### src/rtl/fp_pkg.sv
// rtl/fp_pkg.sv - shared types and constants for the single-precision result packer
package fp_pkg;

  localparam int EXP_W  = 8;
  localparam int FRAC_W = 23;
  localparam int MANT_W = FRAC_W + 2;

  localparam logic [EXP_W-1:0] EXP_MAX = 8'hFF;
  localparam logic [EXP_W-1:0] EXP_SAT = 8'd254;

  localparam logic [31:0] POS_INF = 32'h7F80_0000;
  localparam logic [31:0] NEG_INF = 32'hFF80_0000;

  typedef enum logic [2:0] {
    IDLE,
    CHECK,
    SHR,
    SHL,
    HOLD
  } state_t;

  // Assemble an IEEE single-precision word from its fields
  function automatic logic [31:0] pack_word(logic sign, logic [EXP_W-1:0] exp,
                                            logic [FRAC_W-1:0] frac);
    return {sign, exp, frac};
  endfunction

endpackage

### src/rtl/fp_result_packer_if.sv
// rtl/fp_result_packer_if.sv - input/output handshake bundle of the result packer
interface fp_result_packer_if;
  import fp_pkg::*;

  logic              in_valid;
  logic              in_ready;
  logic              in_sign;
  logic [EXP_W-1:0]  in_exp;
  logic [MANT_W-1:0] in_mant;
  logic              out_valid;
  logic              out_ready;
  logic [31:0]       out_word;
  logic              out_ovf;
  logic              out_unf;

  modport master (
    output in_valid, in_sign, in_exp, in_mant, out_ready,
    input  in_ready, out_valid, out_word, out_ovf, out_unf
  );

  modport slave (
    input  in_valid, in_sign, in_exp, in_mant, out_ready,
    output in_ready, out_valid, out_word, out_ovf, out_unf
  );

endinterface

### src/rtl/shiftReg25.sv
// rtl/shiftReg25.sv - 25-bit mantissa register with load and one-bit left/right shift
module shiftReg25
  import fp_pkg::*;
(
  input  logic              clk,
  input  logic              rst_n,
  input  logic              load,
  input  logic              shr,
  input  logic              shl,
  input  logic [MANT_W-1:0] din,
  output logic [MANT_W-1:0] q
);

  // Load wins over shifting; right shift truncates the LSB
  always_ff @(posedge clk or negedge rst_n) begin
    if (!rst_n)    q <= '0;
    else if (load) q <= din;
    else if (shr)  q <= {1'b0, q[MANT_W-1:1]};
    else if (shl)  q <= {q[MANT_W-2:0], 1'b0};
  end

endmodule

### src/rtl/fp_result_packer.sv
// rtl/fp_result_packer.sv - normalizes a raw adder result and packs it into an IEEE word
module fp_result_packer
  import fp_pkg::*;
(
  input  logic clk,
  input  logic rst,
  fp_result_packer_if.slave bus
);

  state_t             state, state_nxt;
  logic               sign_q;
  logic [EXP_W-1:0]   exp_q;
  logic [MANT_W-1:0]  mant_q;
  logic               ovf_q, unf_q;

  logic               mant_load, mant_shr, mant_shl;
  logic [MANT_W-1:0]  mant_din;
  logic               exp_load, exp_inc, exp_dec;
  logic [EXP_W-1:0]   exp_din;
  logic               accept, set_ovf, set_unf;

  assign accept = (state == IDLE) && bus.in_valid;

  shiftReg25 u_mant (
    .clk   (clk),
    .rst_n (rst),
    .load  (mant_load),
    .shr   (mant_shr),
    .shl   (mant_shl),
    .din   (mant_din),
    .q     (mant_q)
  );

  // State register
  always_ff @(posedge clk or negedge rst) begin
    if (!rst) state <= IDLE;
    else      state <= state_nxt;
  end

  // Next state plus mantissa/exponent/flag controls
  always_comb begin
    state_nxt = state;
    mant_load = 1'b0;
    mant_shr  = 1'b0;
    mant_shl  = 1'b0;
    mant_din  = bus.in_mant;
    exp_load  = 1'b0;
    exp_inc   = 1'b0;
    exp_dec   = 1'b0;
    exp_din   = bus.in_exp;
    set_ovf   = 1'b0;
    set_unf   = 1'b0;
    case (state)
      IDLE: begin
        if (bus.in_valid) begin
          state_nxt = CHECK;
          mant_load = 1'b1;
          exp_load  = 1'b1;
        end
      end
      CHECK: begin
        if (mant_q == '0) begin
          state_nxt = HOLD;
          exp_load  = 1'b1;
          exp_din   = '0;
        end else if (exp_q == EXP_MAX || (mant_q[MANT_W-1] && exp_q == EXP_SAT)) begin
          state_nxt = HOLD;
          set_ovf   = 1'b1;
        end else if (exp_q == '0) begin
          state_nxt = HOLD;
          set_unf   = 1'b1;
          mant_load = 1'b1;
          mant_din  = '0;
        end else if (mant_q[MANT_W-1]) begin
          state_nxt = SHR;
        end else if (mant_q[FRAC_W]) begin
          state_nxt = HOLD;
        end else begin
          state_nxt = SHL;
        end
      end
      SHR: begin
        mant_shr  = 1'b1;
        exp_inc   = 1'b1;
        state_nxt = HOLD;
      end
      SHL: begin
        // Entered only with the hidden bit clear; leave on the shift that sets it
        if (exp_q == 8'd1) begin
          state_nxt = HOLD;
          set_unf   = 1'b1;
          mant_load = 1'b1;
          mant_din  = '0;
          exp_load  = 1'b1;
          exp_din   = '0;
        end else begin
          mant_shl = 1'b1;
          exp_dec  = 1'b1;
          if (mant_q[FRAC_W-1]) state_nxt = HOLD;
        end
      end
      HOLD: begin
        if (bus.out_ready) state_nxt = IDLE;
      end
      default: state_nxt = IDLE;
    endcase
  end

  // Exponent up/down counter and captured sign
  always_ff @(posedge clk or negedge rst) begin
    if (!rst) begin
      exp_q  <= '0;
      sign_q <= 1'b0;
    end else begin
      if (accept) sign_q <= bus.in_sign;
      if (exp_load)     exp_q <= exp_din;
      else if (exp_inc) exp_q <= exp_q + 8'd1;
      else if (exp_dec) exp_q <= exp_q - 8'd1;
    end
  end

  // Saturation/flush flags, cleared on every new accept
  always_ff @(posedge clk or negedge rst) begin
    if (!rst) begin
      ovf_q <= 1'b0;
      unf_q <= 1'b0;
    end else if (accept) begin
      ovf_q <= 1'b0;
      unf_q <= 1'b0;
    end else begin
      if (set_ovf) ovf_q <= 1'b1;
      if (set_unf) unf_q <= 1'b1;
    end
  end

  assign bus.in_ready  = (state == IDLE);
  assign bus.out_valid = (state == HOLD);
  assign bus.out_ovf   = bus.out_valid & ovf_q;
  assign bus.out_unf   = bus.out_valid & unf_q;
  assign bus.out_word  = !bus.out_valid ? 32'h0 :
                         ovf_q ? (sign_q ? NEG_INF : POS_INF) :
                         pack_word(sign_q, exp_q, mant_q[FRAC_W-1:0]);

endmodule

### src/flat_wrapper.sv
// flat-port wrapper written by rule: the top's interface ports become plain ports
module fp_result_packer_flat import fp_pkg::*;
  (clk, rst, bus_in_valid, bus_in_sign, bus_in_exp, bus_in_mant, bus_out_ready, bus_in_ready, bus_out_valid, bus_out_word, bus_out_ovf, bus_out_unf);
  fp_result_packer_if bus_i ();
  input  logic clk;
  input  logic rst;
  input wire logic [$bits(bus_i.in_valid)-1:0] bus_in_valid;
  input wire logic [$bits(bus_i.in_sign)-1:0] bus_in_sign;
  input wire logic [$bits(bus_i.in_exp)-1:0] bus_in_exp;
  input wire logic [$bits(bus_i.in_mant)-1:0] bus_in_mant;
  input wire logic [$bits(bus_i.out_ready)-1:0] bus_out_ready;
  output wire logic [$bits(bus_i.in_ready)-1:0] bus_in_ready;
  output wire logic [$bits(bus_i.out_valid)-1:0] bus_out_valid;
  output wire logic [$bits(bus_i.out_word)-1:0] bus_out_word;
  output wire logic [$bits(bus_i.out_ovf)-1:0] bus_out_ovf;
  output wire logic [$bits(bus_i.out_unf)-1:0] bus_out_unf;
  assign bus_i.in_valid = bus_in_valid;
  assign bus_i.in_sign = bus_in_sign;
  assign bus_i.in_exp = bus_in_exp;
  assign bus_i.in_mant = bus_in_mant;
  assign bus_i.out_ready = bus_out_ready;
  assign bus_in_ready = bus_i.in_ready;
  assign bus_out_valid = bus_i.out_valid;
  assign bus_out_word = bus_i.out_word;
  assign bus_out_ovf = bus_i.out_ovf;
  assign bus_out_unf = bus_i.out_unf;
  fp_result_packer u_core (.clk(clk), .rst(rst), .bus(bus_i));
endmodule
### config.mk
export PLATFORM = asap7
export DESIGN_NAME = fp_result_packer_flat
export DESIGN_NICKNAME = d
export VERILOG_FILES = /design/src/rtl/fp_pkg.sv /design/src/rtl/fp_result_packer_if.sv /design/src/rtl/shiftReg25.sv /design/src/rtl/fp_result_packer.sv /design/src/flat_wrapper.sv
export SDC_FILE = /design/constraint.sdc
export NUM_CORES = 1
export LEC_CHECK = 0
export BUFFER_PORTS_ARGS = -buffer_cell BUFx2_ASAP7_75t_R
export CAP_MARGIN = 20
export CORE_AREA = 1 1 12 12.2
export CORNER = BC
export DETAILED_ROUTE_END_ITERATION = 16
export DIE_AREA = 0 0 13 13.2
export SLEW_MARGIN = 25
export SYNTH_ARGS = -nofsm -noshare
export SYNTH_HDL_FRONTEND = slang
export SYNTH_HIERARCHICAL = 1
export SYNTH_MINIMUM_KEEP_SIZE = 0
export SYNTH_SLANG_ARGS = --single-unit
### constraint.sdc
# times in ps, capacitances in fF
create_clock -name clk -period 320 [get_ports clk]
set_input_delay 48 -clock clk [delete_from_list [all_inputs] [get_ports clk]]
set_output_delay 48 -clock clk [all_outputs]
set_load 1 [all_outputs]
### asap7_excerpts/config.mk
# Excerpt of asap7/config.mk
# A value set with ?= is a default, which the design's own settings replace.
export DONT_USE_CELLS          = *x1p*_ASAP7* *xp*_ASAP7*
export DONT_USE_CELLS          += SDF* ICG*
export PLACE_DENSITY ?= 0.60
export MIN_ROUTING_LAYER       ?= M2
export MIN_CLK_ROUTING_LAYER   ?= M4
export MAX_ROUTING_LAYER       ?= M7
### asap7_excerpts/tech.lef
# Excerpt of asap7/lef/asap7_tech_1x_201209.lef
LAYER M2
  TYPE ROUTING ;
  DIRECTION HORIZONTAL ;
  WIDTH 0.018 ;
  PITCH 0.045 0.036 ;
END M2
LAYER M3
  TYPE ROUTING ;
  DIRECTION VERTICAL ;
  PITCH 0.036 ;
  WIDTH 0.018 ;
END M3
LAYER M4
  TYPE ROUTING ;
  DIRECTION HORIZONTAL ;
  PITCH 0.048 ;
  WIDTH 0.024 ;
END M4
LAYER M5
  TYPE ROUTING ;
  DIRECTION VERTICAL ;
  PITCH 0.048 ;
  WIDTH 0.024 ;
END M5
LAYER M6
  TYPE ROUTING ;
  DIRECTION HORIZONTAL ;
  PITCH 0.064 ;
  WIDTH 0.032 ;
END M6
LAYER M7
  TYPE ROUTING ;
  DIRECTION VERTICAL ;
  PITCH 0.064 ;
  WIDTH 0.032 ;
  TYPE ROUTING ;
  DIRECTION VERTICAL ;
END M7
# Excerpt of asap7/lef/asap7sc7p5t_28_R_1x_220121a.lef
SITE asap7sc7p5t
  CLASS CORE ;
  SIZE 0.054 BY 0.270 ;
END asap7sc7p5t
### asap7_excerpts/setRC.tcl
# Excerpt of asap7/setRC.tcl
# kohm/um and fF/um, for estimates until the routed wires are extracted.
set_layer_rc -layer M2 -resistance 4.62311E-02 -capacitance 1.84542E-01
set_layer_rc -layer M3 -resistance 3.63251E-02 -capacitance 1.53955E-01
set_layer_rc -layer M4 -resistance 2.03083E-02 -capacitance 1.89434E-01
set_layer_rc -layer M5 -resistance 1.93005E-02 -capacitance 1.71593E-01
set_layer_rc -layer M6 -resistance 1.18619E-02 -capacitance 1.76146E-01
set_layer_rc -layer M7 -resistance 1.25311E-02 -capacitance 1.47030E-01
set_wire_rc -signal -resistance 3.23151E-02 -capacitance 1.73323E-01
set_wire_rc -clock -resistance 5.13971E-02 -capacitance 1.44549E-01
### asap7_excerpts/cells.lib
/* Parts of the Liberty data used for synthesis and timing (excerpt, values as in the source).
   Cells: for some kinds of gate, the type with the most instances after synthesis of the first run.
   It also covers part of the worst setup path after layout of the first run. Some of that path's
   arcs have their delay table, in full. The other tables are samples, cut to their first index
   points. All files have the units and conditions of the first. Everything else is left out. */
/* asap7/lib/NLDM/asap7sc7p5t_INVBUF_RVT_FF_nldm_220122.lib.gz */
library (asap7sc7p5t_INVBUF_RVT_FF_nldm_211120) {
  delay_model : table_lookup;
  capacitive_load_unit (1,ff);
  leakage_power_unit : "1pW";
  time_unit : "1ps";
  voltage_unit : "1V";
  nom_temperature : 0;
  nom_voltage : 0.77;
  operating_conditions (PVT_0P77V_0C) {
    process : 1;
    temperature : 0;
    voltage : 0.77;
  }
  lu_table_template (delay_template_7x7_x1) {
    variable_1 : input_net_transition;
    variable_2 : total_output_net_capacitance;
  }
  cell (BUFx2_ASAP7_75t_R) {
    area : 0.0729;
    pin (Y) {
      direction : output;
      function : "A";
      max_capacitance : 92.16;
      timing () {
        related_pin : "A";
        timing_sense : positive_unate;
        timing_type : combinational;
        cell_rise (delay_template_7x7_x1) {
          index_1 ("5, 10, 20, 40, 80, 160, 320");
          index_2 ("1.44, 2.88, 5.76, 11.52, 23.04, 46.08, 92.16");
          values ( \
            "12.833, 15.1458, 19.2469, 27.0069, 42.2618, 72.6543, 133.354", \
            "14.375, 16.6819, 20.7855, 28.5441, 43.7948, 74.1835, 134.892", \
            "17.1077, 19.4002, 23.4934, 31.2509, 46.5124, 76.8973, 137.61", \
            "20.8177, 23.184, 27.2907, 35.1222, 50.3904, 80.7705, 141.482", \
            "25.6039, 28.1015, 32.3042, 40.0777, 55.4388, 85.8452, 146.558", \
            "31.6728, 34.398, 38.8072, 46.5747, 61.8341, 92.0182, 152.527", \
            "38.4882, 41.6179, 46.4592, 54.3858, 69.8277, 100.137, 160.306" \
          );
        }
      }
    }
    pin (A) {
      direction : input;
      capacitance : 0.577042;
    }
  }
  cell (INVx1_ASAP7_75t_R) {
    area : 0.04374;
    leakage_power () {
      value : 32.6162;
    }
    pin (Y) {
      direction : output;
      function : "!A";
      max_capacitance : 46.08;
    }
    pin (A) {
      direction : input;
      capacitance : 0.683716;
    }
  }
}
/* asap7/lib/NLDM/asap7sc7p5t_SIMPLE_RVT_FF_nldm_211120.lib.gz */
library (asap7sc7p5t_SIMPLE_RVT_FF_nldm_250407) {
  lu_table_template (delay_template_7x7) {
    variable_1 : input_net_transition;
    variable_2 : total_output_net_capacitance;
  }
  power_lut_template (power_template_7x7) {
    variable_1 : input_transition_time;
    variable_2 : total_output_net_capacitance;
  }
  cell (AND2x2_ASAP7_75t_R) {
    area : 0.08748;
    cell_leakage_power : 91.3895;
    leakage_power () {
      value : 91.3895;
    }
    pin (Y) {
      direction : output;
      function : "(A * B)";
      max_capacitance : 92.16;
      internal_power () {
        related_pin : "B";
        rise_power (power_template_7x7) {
          index_1 ("5, 10");
          index_2 ("1.44, 2.88, 5.76");
          values ( \
            "0.577474, 0.596758, 0.615319", \
            "0.568742, 0.585598, 0.606037" \
          );
        }
      }
    }
    pin (A) {
      direction : input;
      capacitance : 0.565527;
    }
    pin (B) {
      direction : input;
      capacitance : 0.577011;
    }
  }
  cell (OR3x1_ASAP7_75t_R) {
    area : 0.08748;
    pin (Y) {
      direction : output;
      function : "(A) + (B) + (C)";
      max_capacitance : 46.08;
      timing () {
        related_pin : "C";
        timing_sense : positive_unate;
        timing_type : combinational;
        cell_fall (delay_template_7x7) {
          index_1 ("5, 10, 20, 40, 80, 160, 320");
          index_2 ("0.72, 1.44, 2.88, 5.76, 11.52, 23.04, 46.08");
          values ( \
            "19.7481, 22.3152, 26.5745, 33.9556, 47.627, 74.3527, 127.546", \
            "20.6325, 23.1986, 27.4568, 34.8433, 48.5186, 75.2448, 128.466", \
            "22.3352, 24.8895, 29.1497, 36.5426, 50.231, 76.9363, 130.167", \
            "24.8863, 27.5249, 31.9081, 39.4055, 53.1461, 79.8719, 133.097", \
            "28.8688, 31.6153, 36.1276, 43.787, 57.6517, 84.5071, 137.781", \
            "35.5537, 38.5003, 43.2339, 51.0964, 65.1403, 92.0723, 145.468", \
            "46.9844, 50.262, 55.4162, 63.687, 78.1133, 105.19, 158.615" \
          );
        }
      }
    }
    pin (A) {
      direction : input;
      capacitance : 0.653695;
    }
    pin (B) {
      direction : input;
      capacitance : 0.613187;
    }
    pin (C) {
      direction : input;
      capacitance : 0.646268;
    }
  }
}
/* asap7/lib/NLDM/asap7sc7p5t_SEQ_RVT_FF_nldm_220123.lib */
library (asap7sc7p5t_SEQ_RVT_FF_nldm_220123) {
  lu_table_template (delay_template_7x7) {
    variable_1 : input_net_transition;
    variable_2 : total_output_net_capacitance;
  }
  power_lut_template (passive_power_template_7x1) {
    variable_1 : input_transition_time;
  }
  cell (DFFASRHQNx1_ASAP7_75t_R) {
    area : 0.37908;
    leakage_power () {
      value : 190.671;
    }
    pin (QN) {
      direction : output;
      function : "IQN";
      max_capacitance : 46.08;
      timing () {
        related_pin : "CLK";
        timing_sense : non_unate;
        timing_type : rising_edge;
        cell_rise (delay_template_7x7) {
          index_1 ("5, 10, 20, 40, 80, 160, 320");
          index_2 ("0.72, 1.44, 2.88, 5.76, 11.52, 23.04, 46.08");
          values ( \
            "36.9439, 40.4758, 46.3054, 55.9834, 72.4464, 103.23, 163.707", \
            "38.459, 42.001, 47.8334, 57.5094, 74.0094, 104.727, 165.441", \
            "41.1668, 44.7092, 50.5411, 60.2201, 76.7139, 107.432, 168.159", \
            "45.1073, 48.6359, 54.4694, 64.1477, 80.6348, 111.372, 172.001", \
            "50.24, 53.786, 59.6159, 69.2883, 85.7843, 116.456, 177.253", \
            "56.9003, 60.432, 66.263, 75.9417, 92.3965, 123.158, 183.723", \
            "64.9872, 68.507, 74.3301, 83.9773, 100.474, 131.281, 191.669" \
          );
        }
      }
    }
    pin (CLK) {
      direction : input;
      capacitance : 0.503152;
      internal_power () {
        when : "(!D * !RESETN * !SETN * !QN)";
        rise_power (passive_power_template_7x1) {
          index_1 ("5, 10");
          values ( \
            "0.3345, 0.32966" \
          );
        }
      }
    }
    pin (D) {
      direction : input;
      capacitance : 0.623429;
    }
    pin (RESETN) {
      direction : input;
      capacitance : 0.802909;
    }
    pin (SETN) {
      direction : input;
      capacitance : 1.16446;
    }
    ff (IQN,IQNN) {
      clear : "!SETN";
      clocked_on : "CLK";
      next_state : "!D";
      preset : "!RESETN";
    }
  }
}
# Use of the excerpt's cells after synthesis of the first run
# synth_cell_usage
lib_cell	n	total_area_um2
INVx1	46	2.012
DFFASRHQNx1	39	14.784
AND2x2	31	2.712
BUFx2	30	2.187
OR3x1	4	0.350
other types (31)	231	25.092
total	381	47.137

# Cell delays on the worst setup path of the routed design of the first run
# Loads are pin plus wire capacitance. Wire resistance can move a delay away from a plain table lookup.
# layout_launch
kind	flip-flop to output port
launch_clock_arrival_ps	42.6
# layout_arcs
lib_cell	pins	edge_in_out	wire_delay_in_ps	input_slew_ps	output_load_fF	cell_delay_ps	out_arrival_ps
DFFASRHQNx1	CLK->QN	rise->rise	0.0	18.3	7.38	64.0	106.6
INVx1	A->Y	rise->fall	1.1	54.7	4.84	26.9	134.6
OR3x1	C->Y	fall->fall	0.4	37.5	1.48	27.3	162.2
INVx1	A->Y	fall->rise	0.1	13.3	19.08	53.9	216.2
AND3x1	C->Y	rise->rise	3.2	122.6	1.15	27.0	246.4
BUFx2	A->Y	rise->rise	0.1	13.6	1.14	14.9	261.4
# layout_capture
arrival_time_ps	261.5
required_ps	272.0
slack_ps	10.5

==> flow_summary.yaml, run 1 <==
status:
  status: "completed"
worst_setup_path:
  startpoint_type: "flop"
  worstPathRequired_ps: 272
  slowest_stage: "DFFASRHQNx1"
  critical_path_class: "flop to primary output"
  end_kind: "primary output"
  crit_fanout: 24
  crit_path_max_incr_delay_ps: 64
  worstRegToRegCells: 10
  crit_family: "buffers and inverters"
  cp_common_cell: "INVx1"
  arrival_ps: 262
  crit_cells: 5
  crit_chain: "INVx1 > OR3x1 > INVx1 > AND3x1 > BUFx2"
  critPathBufInv: 3
power:
  power.switching_w: 0.0005717
  power_w: 0.001333
  sw_frac_of_total_pct: 42.89
  cellPowerDensity_mw_per_mm2: 24150
  power.leakage_nw: 28.92
  p_clk_share_pct: 10.0
  irDropWorstVdd_uv: 6737
  power_frac_comb_pct: 60.5
  intPower_w: 0.0007611
  power_frac_seq_pct: 29.5
timing:
  slew_headroom_pct: 56.56
  rsz0062_at_grt: "false"
  fmax_ghz: 3.231
  worstMarginPinSlew_ps: 139.0
  setup-tns-final_ps: 0
  whs_ps: 16.18
  finalSetupViolations: 0
  hold_viol: 0
  drv_slew: 0
  final.setup_skew_ps: 3.249
  fin_crit_sh_pct: 96.72
  period_needed_ps: 309.5
cts:
  clock_path_buffers: 2
  cts_hold_buffers: 0
  clockRootBuffer: "BUFx4"
  cts-htree-levels: 2
  clk-insertion-delay-late_ps: 43
  cts_resized: 0
  clock_sinks: 39
  cts_setup_buffers: 0
  cts_buffers: 5
  cts.clk_slew.worst_paths_ps: 18
  cts_tree: "done"
die:
  die_h_um: 13.20
  die_area_um2: 171.6
  core_um2: 121.3
  initial_core_util_pct: 38.84
  pin_count: 74
  num_rows: 41
  die_w_um: 13
global_routing:
  overflow: 0
  grt_first_pass_wirelength_mm: 1.776
  grt_pass1_vias: 3634
  grt_start_max_net_pins: 40
  grt_usage_pct: 7.951
logic_synthesis:
  yosysWarnings: 34
  ys_seq_area_share_pct: 31.36
  ys_types: 36
  synthMostInstantiatedCell: "INVx1"
  yosysTopAreaCell: "DFFASRHQNx1"
  netlist.area_leader.share_pct: 31.36
  synth_area_leaders: "DFFASRHQNx1 (31%), AO32x1 (6.4%), AO22x1 (6.4%)"
  ys_ff_latch: 39
  syn-cell-area_um2: 47.14
  syn_inst: 381
  synthTopCellsByCount: "INVx1 (46), DFFASRHQNx1 (39), AND2x2 (31), NOR2x1 (31), BUFx2 (30)"
  synthArstFlopShare_pct: 100.0
  syn_area_per_cell_um2: 0.1237
  ys.flop_type: "DFFASRHQNx1"
layout:
  antenna-diode-count: 0
  nFillCells: 692
  nNetsFinal: 511
  area_growth_pct: 17.11
  drive_above_1_share_pct: 35.86
place:
  gp_congestion: 0.5340
  port_buffers: 73
  dp_hpwl_um: 807.6
route:
  antenna_left: 0
  drt_pre_antenna_iters: 4
  totalWireLength_mm: 1.115
  vias_per_cell: 7.063
  drt_iter0_drc: 129
  drc_errors: 0
  wire_per_inst_um: 2.005
  dr_total_vias: 3927
worst_hold_path:
  hold_depth: 2
  hold_path.class: "primary input to flop"
job:
  maxCapViolCount: 0
cells in the final DEF (no fill, tap or decap), drive strengths merged, types with 3 or more instances in the layout:
master     instances
BUF               91
INV               47
DFFASRHQN         39
TIEHI             39
NOR2              32
AND2              31
AND3              29
AO21              29
AO32              26
AO22              24
NAND2             14
AOI21             11
OA21              10
OR4                8
AO221              7
AND4               5
OR2                4
OR3                4
OA211              4
XNOR2              4
AND5               3
OAI21              3
OR5                3
final cells by class:
type	instances	area [um^2]	area share, %
tap	82	2.391	4.332
tie	39	1.706	3.090
clock inverter	1	0.08748	0.1585
clock buffer	7	0.8602	1.558
sequential	39	14.78	26.78
timing repair buffer	84	6.284	11.38
inverter	46	2.012	3.645
multi-input combinational	258	27.08	49.05
worst reg2reg max path: cells and delay by family, from the launching register on:
kind / cells / stage delay, ps
flops: 1 / 46
buf+inv: 3 / 78
simple gates: 5 / 104
compound gates: 2 / 43
kinds of logic (layout without fill, tap and decap cells):
kind of cell | after synthesis | after routing | share of synthesized area, %
compound gates | 118 | 118 | 29.29
simple gates | 136 | 136 | 26.79
buf+inv | 82 | 138 | 11.01
other cells | 2 | 39 | 0.1856
xor+xnor | 4 | 4 | 1.361
flops | 39 | 39 | 31.36
state kept, by name, summed over array words and instances (netlist names):
signal and count:
u_core/u_mant/q 25, u_core/exp_q 8, u_core/state 3, u_core/ovf_q 1
u_core/sign_q 1, u_core/unf_q 1
power groups by stage:
stage	logic [W]	registers, W	clock network, W
after CTS	0.000806	0.000392	0.000135
after global placement	0.000800	0.000396	0
after detailed placement	0.000803	0.000397	0
after global routing	0.000844	0.000399	0.000141
after floorplan	0.000776	0.000352	0
final	0.000806	0.000393	0.000134
per-stage QoR:
| step | setup WS [ps] | area [um^2] | cells | util [%] |
|---|---|---|---|---|
| 2_1_floorplan | 33.69 | 48.76 | 418 | - |
| 3_3_place_gp | 44.21 | 54.25 | 548 | 44.71 |
| 3_5_place_dp | 41.29 | 54.25 | 548 | 44.71 |
| 4_1_cts | 10.56 | 55.20 | 556 | 45.49 |
| 5_1_grt | 0.2573 | 55.20 | 556 | 45.49 |
| 6_report | 10.49 | 55.20 | 556 | 45.49 |
worst paths after layout:
| check | from | end | slack, ps |
|---|---|---|---|
| setup / recovery | u_core/state[0] | bus_out_word[9] | 10 |
| hold / removal | bus_in_sign | u_core/sign_q | 16 |
| setup reg to reg | u_core/u_mant/q[22] | u_core/u_mant/q[0] | 38 |
| hold reg to reg | u_core/unf_q | u_core/unf_q | 41 |
| max in group asynchronous | rst | u_core/u_mant/q[20] | 264 |
| min in group asynchronous | rst | u_core/u_mant/q[10] | 24 |
metal layers:
| metal | track usage (%) | up-vias | wire length (um) |
|---|---|---|---|
| M4 | 2.170 | 52 | 101 |
| M1 | - | 1499 | - |
| M6 | 0 | 0 | 0 |
| M5 | 2.593 | 0 | 43 |
| M7 | 0 | - | 0 |
| M2 | 19.55 | 2124 | 445 |
| M3 | 14.85 | 252 | 525 |
Note: power is estimated with default switching activity, not from simulation.
==> inputs of run 2 (changes only) <==
--- a/config.mk
+++ b/config.mk
@@ -7,10 +7,10 @@
 export LEC_CHECK = 0
 export BUFFER_PORTS_ARGS = -buffer_cell BUFx2_ASAP7_75t_R
 export CAP_MARGIN = 20
-export CORE_AREA = 1 1 12 12.2
+export CORE_AREA = 1 1 13.7 10.8
 export CORNER = BC
 export DETAILED_ROUTE_END_ITERATION = 16
-export DIE_AREA = 0 0 13 13.2
+export DIE_AREA = 0 0 14.7 11.8
 export SLEW_MARGIN = 25
 export SYNTH_ARGS = -nofsm -noshare
 export SYNTH_HDL_FRONTEND = slang
==> run 2 against run 1 <==
  * Critical path depth up 5
  * Hold slack about the same
  * Sequential cell count unchanged
  * Sequential share of layout area up 0.064 points
  * Power up 0.84%
  * Maximum frequency up 7.0%
  * Non-clock buffer count up 1
  * Core utilization down 0.65 points
  * First-iteration DRC count up 31%
  * Worst setup slack better by 20 ps
  * Count of clock-buffer cells in the layout unchanged
  * Critical endpoint is now u_core/u_mant/q[19]
==> flow_summary.yaml, run 2 (synthesis gave the netlist of run 1 again) <==
worst_setup_path:
  startpoint_type: "flop"
  critical_path_class: "flop to flop"
  critPathBufInv: 2
  r2r_setup_slack_ps: 31
  crit_family: "simple AND/OR/NAND/NOR gates"
  crit_fanout: 14
  worstPathRequired_ps: 350
  crit_chain: "INVx1 > OR4x1 > OR4x1 > OR2x2 > NAND2x1 > OA21x2 > NAND2x1 > INVx1 > OR2x2 > AO32x1"
  crit_path_max_incr_delay_ps: 46
  arrival_ps: 319
  slowest_stage: "DFFASRHQNx1"
  end_kind: "flop"
cts:
  clock_sinks: 39
  clk-insertion-delay-late_ps: 43
  clockRootBuffer: "BUFx4"
  cts.clk_slew.worst_paths_ps: 18
  cts-htree-levels: 2
  cts_tree: "done"
  cts_buffers: 5
  clock_path_buffers: 2
worst_hold_path:
  hold_path.class: "primary input to flop"
status:
  status: "completed"
timing:
  drv_slew: 0
  worstMarginPinSlew_ps: 138.9
  hold_viol: 0
  rsz0062_at_grt: "false"
  finalSetupViolations: 0
  fin_crit_sh_pct: 90.37
  period_needed_ps: 289.2
  slew_headroom_pct: 56.60
  final.setup_skew_ps: 3.022
  fmax_ghz: 3.458
  setup-tns-final_ps: 0
power:
  power_w: 0.001344
  power.leakage_nw: 29.11
  cellPowerDensity_mw_per_mm2: 24410
  irDropWorstVdd_uv: 5803
route:
  drt_iter0_drc: 169
  drt_pre_antenna_iters: 4
  vias_per_cell: 7.450
  dr_total_vias: 4075
  totalWireLength_mm: 1.184
  drc_errors: 0
  antenna_left: 0
  wire_per_inst_um: 2.165
layout:
  largest_reg_flops: 25
  area_growth_pct: 16.83
  multi_input_area_um2: 27.08
  top_regs: "u_core/u_mant/q: 25 flops, u_core/exp_q: 8 flops, u_core/state: 3 flops"
  drive_above_1_share_pct: 36.21
  antenna-diode-count: 0
  mostFrequentLayoutCell: "BUFx2"
  regArea_um2: 14.78
  top_register: "u_core/u_mant/q"
  nNetsFinal: 512
  layout_common_cells: "BUFx2 (73), INVx1 (45), DFFASRHQNx1 (39), TIEHIx1 (39)"
  nFillCells: 678
die:
  pin_count: 74
  die_w_um: 14.70
  core_um2: 122.8
  num_rows: 36
  die_h_um: 11.80
  die_area_um2: 173.5
  initial_core_util_pct: 38.38
place:
  dp_hpwl_um: 841.1
  gp_congestion: 0.5440
  port_buffers: 73
global_routing:
  overflow: 0
  grt_pass1_vias: 3820
  grt_usage_pct: 8.461
  grt_start_max_net_pins: 48
  grt_first_pass_wirelength_mm: 1.874
job:
  maxCapViolCount: 0
-- run 2: final timing paths --
kind                       cells after the start                  end                from
setup / recovery                              10  u_core/u_mant/q[19]  u_core/u_mant/q[4]
hold / removal                                 2        u_core/sign_q         bus_in_sign
setup reg to reg                              10  u_core/u_mant/q[19]  u_core/u_mant/q[4]
hold reg to reg                                1         u_core/unf_q        u_core/unf_q
max in group asynchronous                      1      u_core/exp_q[6]                 rst
min in group asynchronous                      1   u_core/u_mant/q[4]                 rst
-- run 2: layout make-up --
| class | instances | area share [%] |
|---|---|---|
| tie cells | 39 | 3.098 |
| clock buffers | 7 | 1.562 |
| flip-flops and latches | 39 | 26.85 |
| well taps | 72 | 3.813 |
| inverters | 46 | 3.680 |
| repair buffers | 85 | 11.68 |
| clock inverters | 1 | 0.1589 |
| multi-input cells | 258 | 49.17 |
-- run 2: layer usage --
| metal | global-route usage, % | vias to the layer above | wire, um |
|---|---|---|---|
| M1 | - | 1501 | - |
| M2 | 20.90 | 2211 | 480 |
| M3 | 16.15 | 297 | 549 |
| M4 | 2.167 | 66 | 106 |
| M5 | 2.203 | 0 | 48 |
| M6 | 0 | 0 | 0 |
| M7 | 0 | - | 0 |
-- run 2: repair_timing --
| action | 4_1_cts | 5_1_grt |
|---|---|---|
| setup buffers | 0 | 0 |
| endpoints found under the setup margin | 0 | 6 |
| gates resized for setup | 0 | 1 |
| hold buffers | 0 | 0 |
-- run 2: stage by stage --
stage	instances	hold WS [ps]	setup WS [ps]	area, um^2	util (%)
floorplan	418	31.10	33.69	48.76	-
global placement	539	41.15	41.35	54.11	44.05
detailed placement	539	41.76	36.49	54.11	44.05
CTS	547	14.63	10.17	55.05	44.82
global route	547	13.52	23.16	55.07	44.84
finish	547	16.17	30.82	55.07	44.84
-- run 2: report_power, final --
group	internal, W	switching (W)	total (W)
clock	0.0000674	0.0000663	0.000134
sequential	0.000298	0.0000874	0.000385
combinational	0.000401	0.000424	0.000825
==> inputs of run 3 (changes only) <==
--- a/config.mk
+++ b/config.mk
@@ -7,13 +7,11 @@
 export LEC_CHECK = 0
 export BUFFER_PORTS_ARGS = -buffer_cell BUFx2_ASAP7_75t_R
 export CAP_MARGIN = 20
-export CORE_AREA = 1 1 13.7 10.8
+export CORE_AREA = 1 1 13.2 10.4
 export CORNER = BC
 export DETAILED_ROUTE_END_ITERATION = 16
-export DIE_AREA = 0 0 14.7 11.8
+export DIE_AREA = 0 0 14.2 11.4
 export SLEW_MARGIN = 25
 export SYNTH_ARGS = -nofsm -noshare
 export SYNTH_HDL_FRONTEND = slang
-export SYNTH_HIERARCHICAL = 1
-export SYNTH_MINIMUM_KEEP_SIZE = 0
 export SYNTH_SLANG_ARGS = --single-unit
==> run 3 against run 2 <==
  * Count of clock-buffer cells in the layout down 1
  * Cell count shrank 11%
  * Routed wire length decreased by 9.4%
  * Critical path type is now flop to primary output
  * Largest cell class unchanged
==> flow_summary.yaml, run 3 <==
cts:
  cts-htree-levels: 2
  cts_setup_buffers: 0
  clockRootBuffer: "BUFx4"
  cts_tree: "done"
  cts_resized: 0
  cts_buffers: 5
  clock_path_buffers: 2
  clock_sinks: 39
  cts.clk_slew.worst_paths_ps: 17
  clk-insertion-delay-late_ps: 42
  cts_hold_buffers: 0
worst_setup_path:
  slowest_stage: "DFFASRHQNx1"
  arrival_ps: 249
  crit_path_max_incr_delay_ps: 62
  end_kind: "primary output"
  crit_chain: "INVx1 > OR3x1 > INVx1 > AND3x1 > BUFx2"
  cp_common_cell: "INVx1"
  startpoint_type: "flop"
  critical_path_class: "flop to primary output"
  crit_family: "buffers and inverters"
  worstPathRequired_ps: 272
  critPathBufInv: 3
  crit_fanout: 24
layout:
  drive_above_1_share_pct: 34.68
  top_regs: "u_core.u_mant.q: 25 flops, u_core.exp_q: 8 flops, u_core.state: 3 flops"
  mostFrequentLayoutCell: "BUFx2"
  top_register: "u_core.u_mant.q"
  nNetsFinal: 460
  nFillCells: 620
  antenna-diode-count: 0
  layout_common_cells: "BUFx2 (74), INVx1 (43), DFFASRHQNx1 (39), TIEHIx1 (39), OA21x2 (31)"
  area_growth_pct: 16.99
  largest_reg_flops: 25
  finish.utilization_pct: 45.63
timing:
  rsz0062_at_grt: "false"
  timing.final.ws_setup_ps: 22.77
  hold_viol: 0
  worstMarginPinSlew_ps: 137.3
  finalSetupViolations: 0
  fin_crit_sh_pct: 92.88
  setup-tns-final_ps: 0
  fmax_ghz: 3.364
  final.setup_skew_ps: 2.690
  slew_headroom_pct: 57.10
  drv_slew: 0
  period_needed_ps: 297.2
logic_synthesis:
  yosysWarnings: 1
  synthArstFlopShare_pct: 100.0
  ys_ff_latch: 39
  synthTopCellsByCount: "INVx1 (43), DFFASRHQNx1 (39), OA21x2 (31)"
  netlist.area_leader.share_pct: 33.98
  ys_seq_area_share_pct: 33.98
  syn_area_per_cell_um2: 0.1339
  syn-cell-area_um2: 43.51
  yosysTopAreaCell: "DFFASRHQNx1"
  syn_inst: 325
  ys_types: 34
  ys.flop_type: "DFFASRHQNx1"
  synth_area_leaders: "DFFASRHQNx1 (34%), AO221x1 (8.7%), OA21x2 (7.3%)"
  synthMostInstantiatedCell: "INVx1"
global_routing:
  grt_start_max_net_pins: 40
  overflow: 0
  grt_pass1_vias: 3283
  grt_usage_pct: 7.991
  grt_first_pass_wirelength_mm: 1.657
route:
  dr_total_vias: 3638
  vias_per_cell: 7.440
  drc_errors: 0
  drt_pre_antenna_iters: 3
  wire_per_inst_um: 2.194
  antenna_left: 0
  totalWireLength_mm: 1.073
  drt_iter0_drc: 94
place:
  port_buffers: 73
  gp_congestion: 0.5550
  dp_hpwl_um: 784.5
  place_worst_setup_slack_ps: 53.37
status:
  status: "completed"
job:
  maxCapViolCount: 0
power:
  irDropWorstVdd_uv: 4355
  power.leakage_nw: 25.29
  power_w: 0.001231
  cellPowerDensity_mw_per_mm2: 24190
die:
  core_um2: 111.5
  num_rows: 34
  die_h_um: 11.40
  die_area_um2: 161.9
  initial_core_util_pct: 39.01
  die_w_um: 14.20
  pin_count: 74
worst_hold_path:
  hold_path.class: "primary input to flop"
## run 3: logic make-up (layout without fill, tap and decap cells)
logic type | Yosys count | in the layout | synth area share [%]
other | 1 | 39 | 0.1005
XOR/XNOR | 6 | 6 | 2.212
buffers and inverters | 74 | 132 | 11.43
AND/OR/NAND/NOR | 78 | 78 | 17.26
flip-flops | 39 | 39 | 33.98
AO/OA/AOI/OAI | 127 | 127 | 35.02
## run 3: worst paths after layout
path	from	end	slack [ps]	depth (start not counted)
worst max-delay path	u_core.state[0]	bus_out_word[7]	23	5
worst min-delay path	bus_in_sign	u_core.sign_q	18	2
worst max register to register	u_core.exp_q[5]	u_core.state[0]	51	7
worst min register to register	u_core.unf_q	u_core.unf_q	43	1
max in group asynchronous	rst	u_core.u_mant.q[9]	263	1
min in group asynchronous	rst	u_core.u_mant.q[1]	26	1
## run 3: final cells by class
| type | count | area (um^2) | area share [%] |
|---|---|---|---|
| clock buffer | 6 | 0.5832 | 1.146 |
| inverter | 43 | 1.881 | 3.695 |
| multi-input combinational | 211 | 23.71 | 46.58 |
| sequential | 39 | 14.78 | 29.05 |
| tap | 68 | 1.983 | 3.896 |
| tie | 39 | 1.706 | 3.351 |
| timing repair buffer | 83 | 6.255 | 12.29 |
## run 3: per-layer routing
metal  track usage [%]  vias to the layer above  share of wire [%]  wire (um)
M1                   -                     1335                  -          -
M2               21.02                     2014                 44        468
M3               13.49                      244                 42        453
M4               2.862                       45                 11        116
M5               2.269                        0                3.3         35
M6                   0                        0                  0          0
M7                   0                        -                  0          0
## run 3: report_power, final
part / internal, W / switching (W)
Combinational: 0.000344 / 0.000381
Clock: 0.0000417 / 0.0000575
Sequential: 0.000296 / 0.000111
## run 3: stage by stage
step | hold WS, ps | area [um^2] | cells
global placement | 41.68 | 50.32 | 483
floorplan | 31.10 | 45.17 | 363
CTS | 16.29 | 50.90 | 489
detailed placement | 41.67 | 50.32 | 483
finish | 17.62 | 50.90 | 489
global route | 15.35 | 50.90 | 489
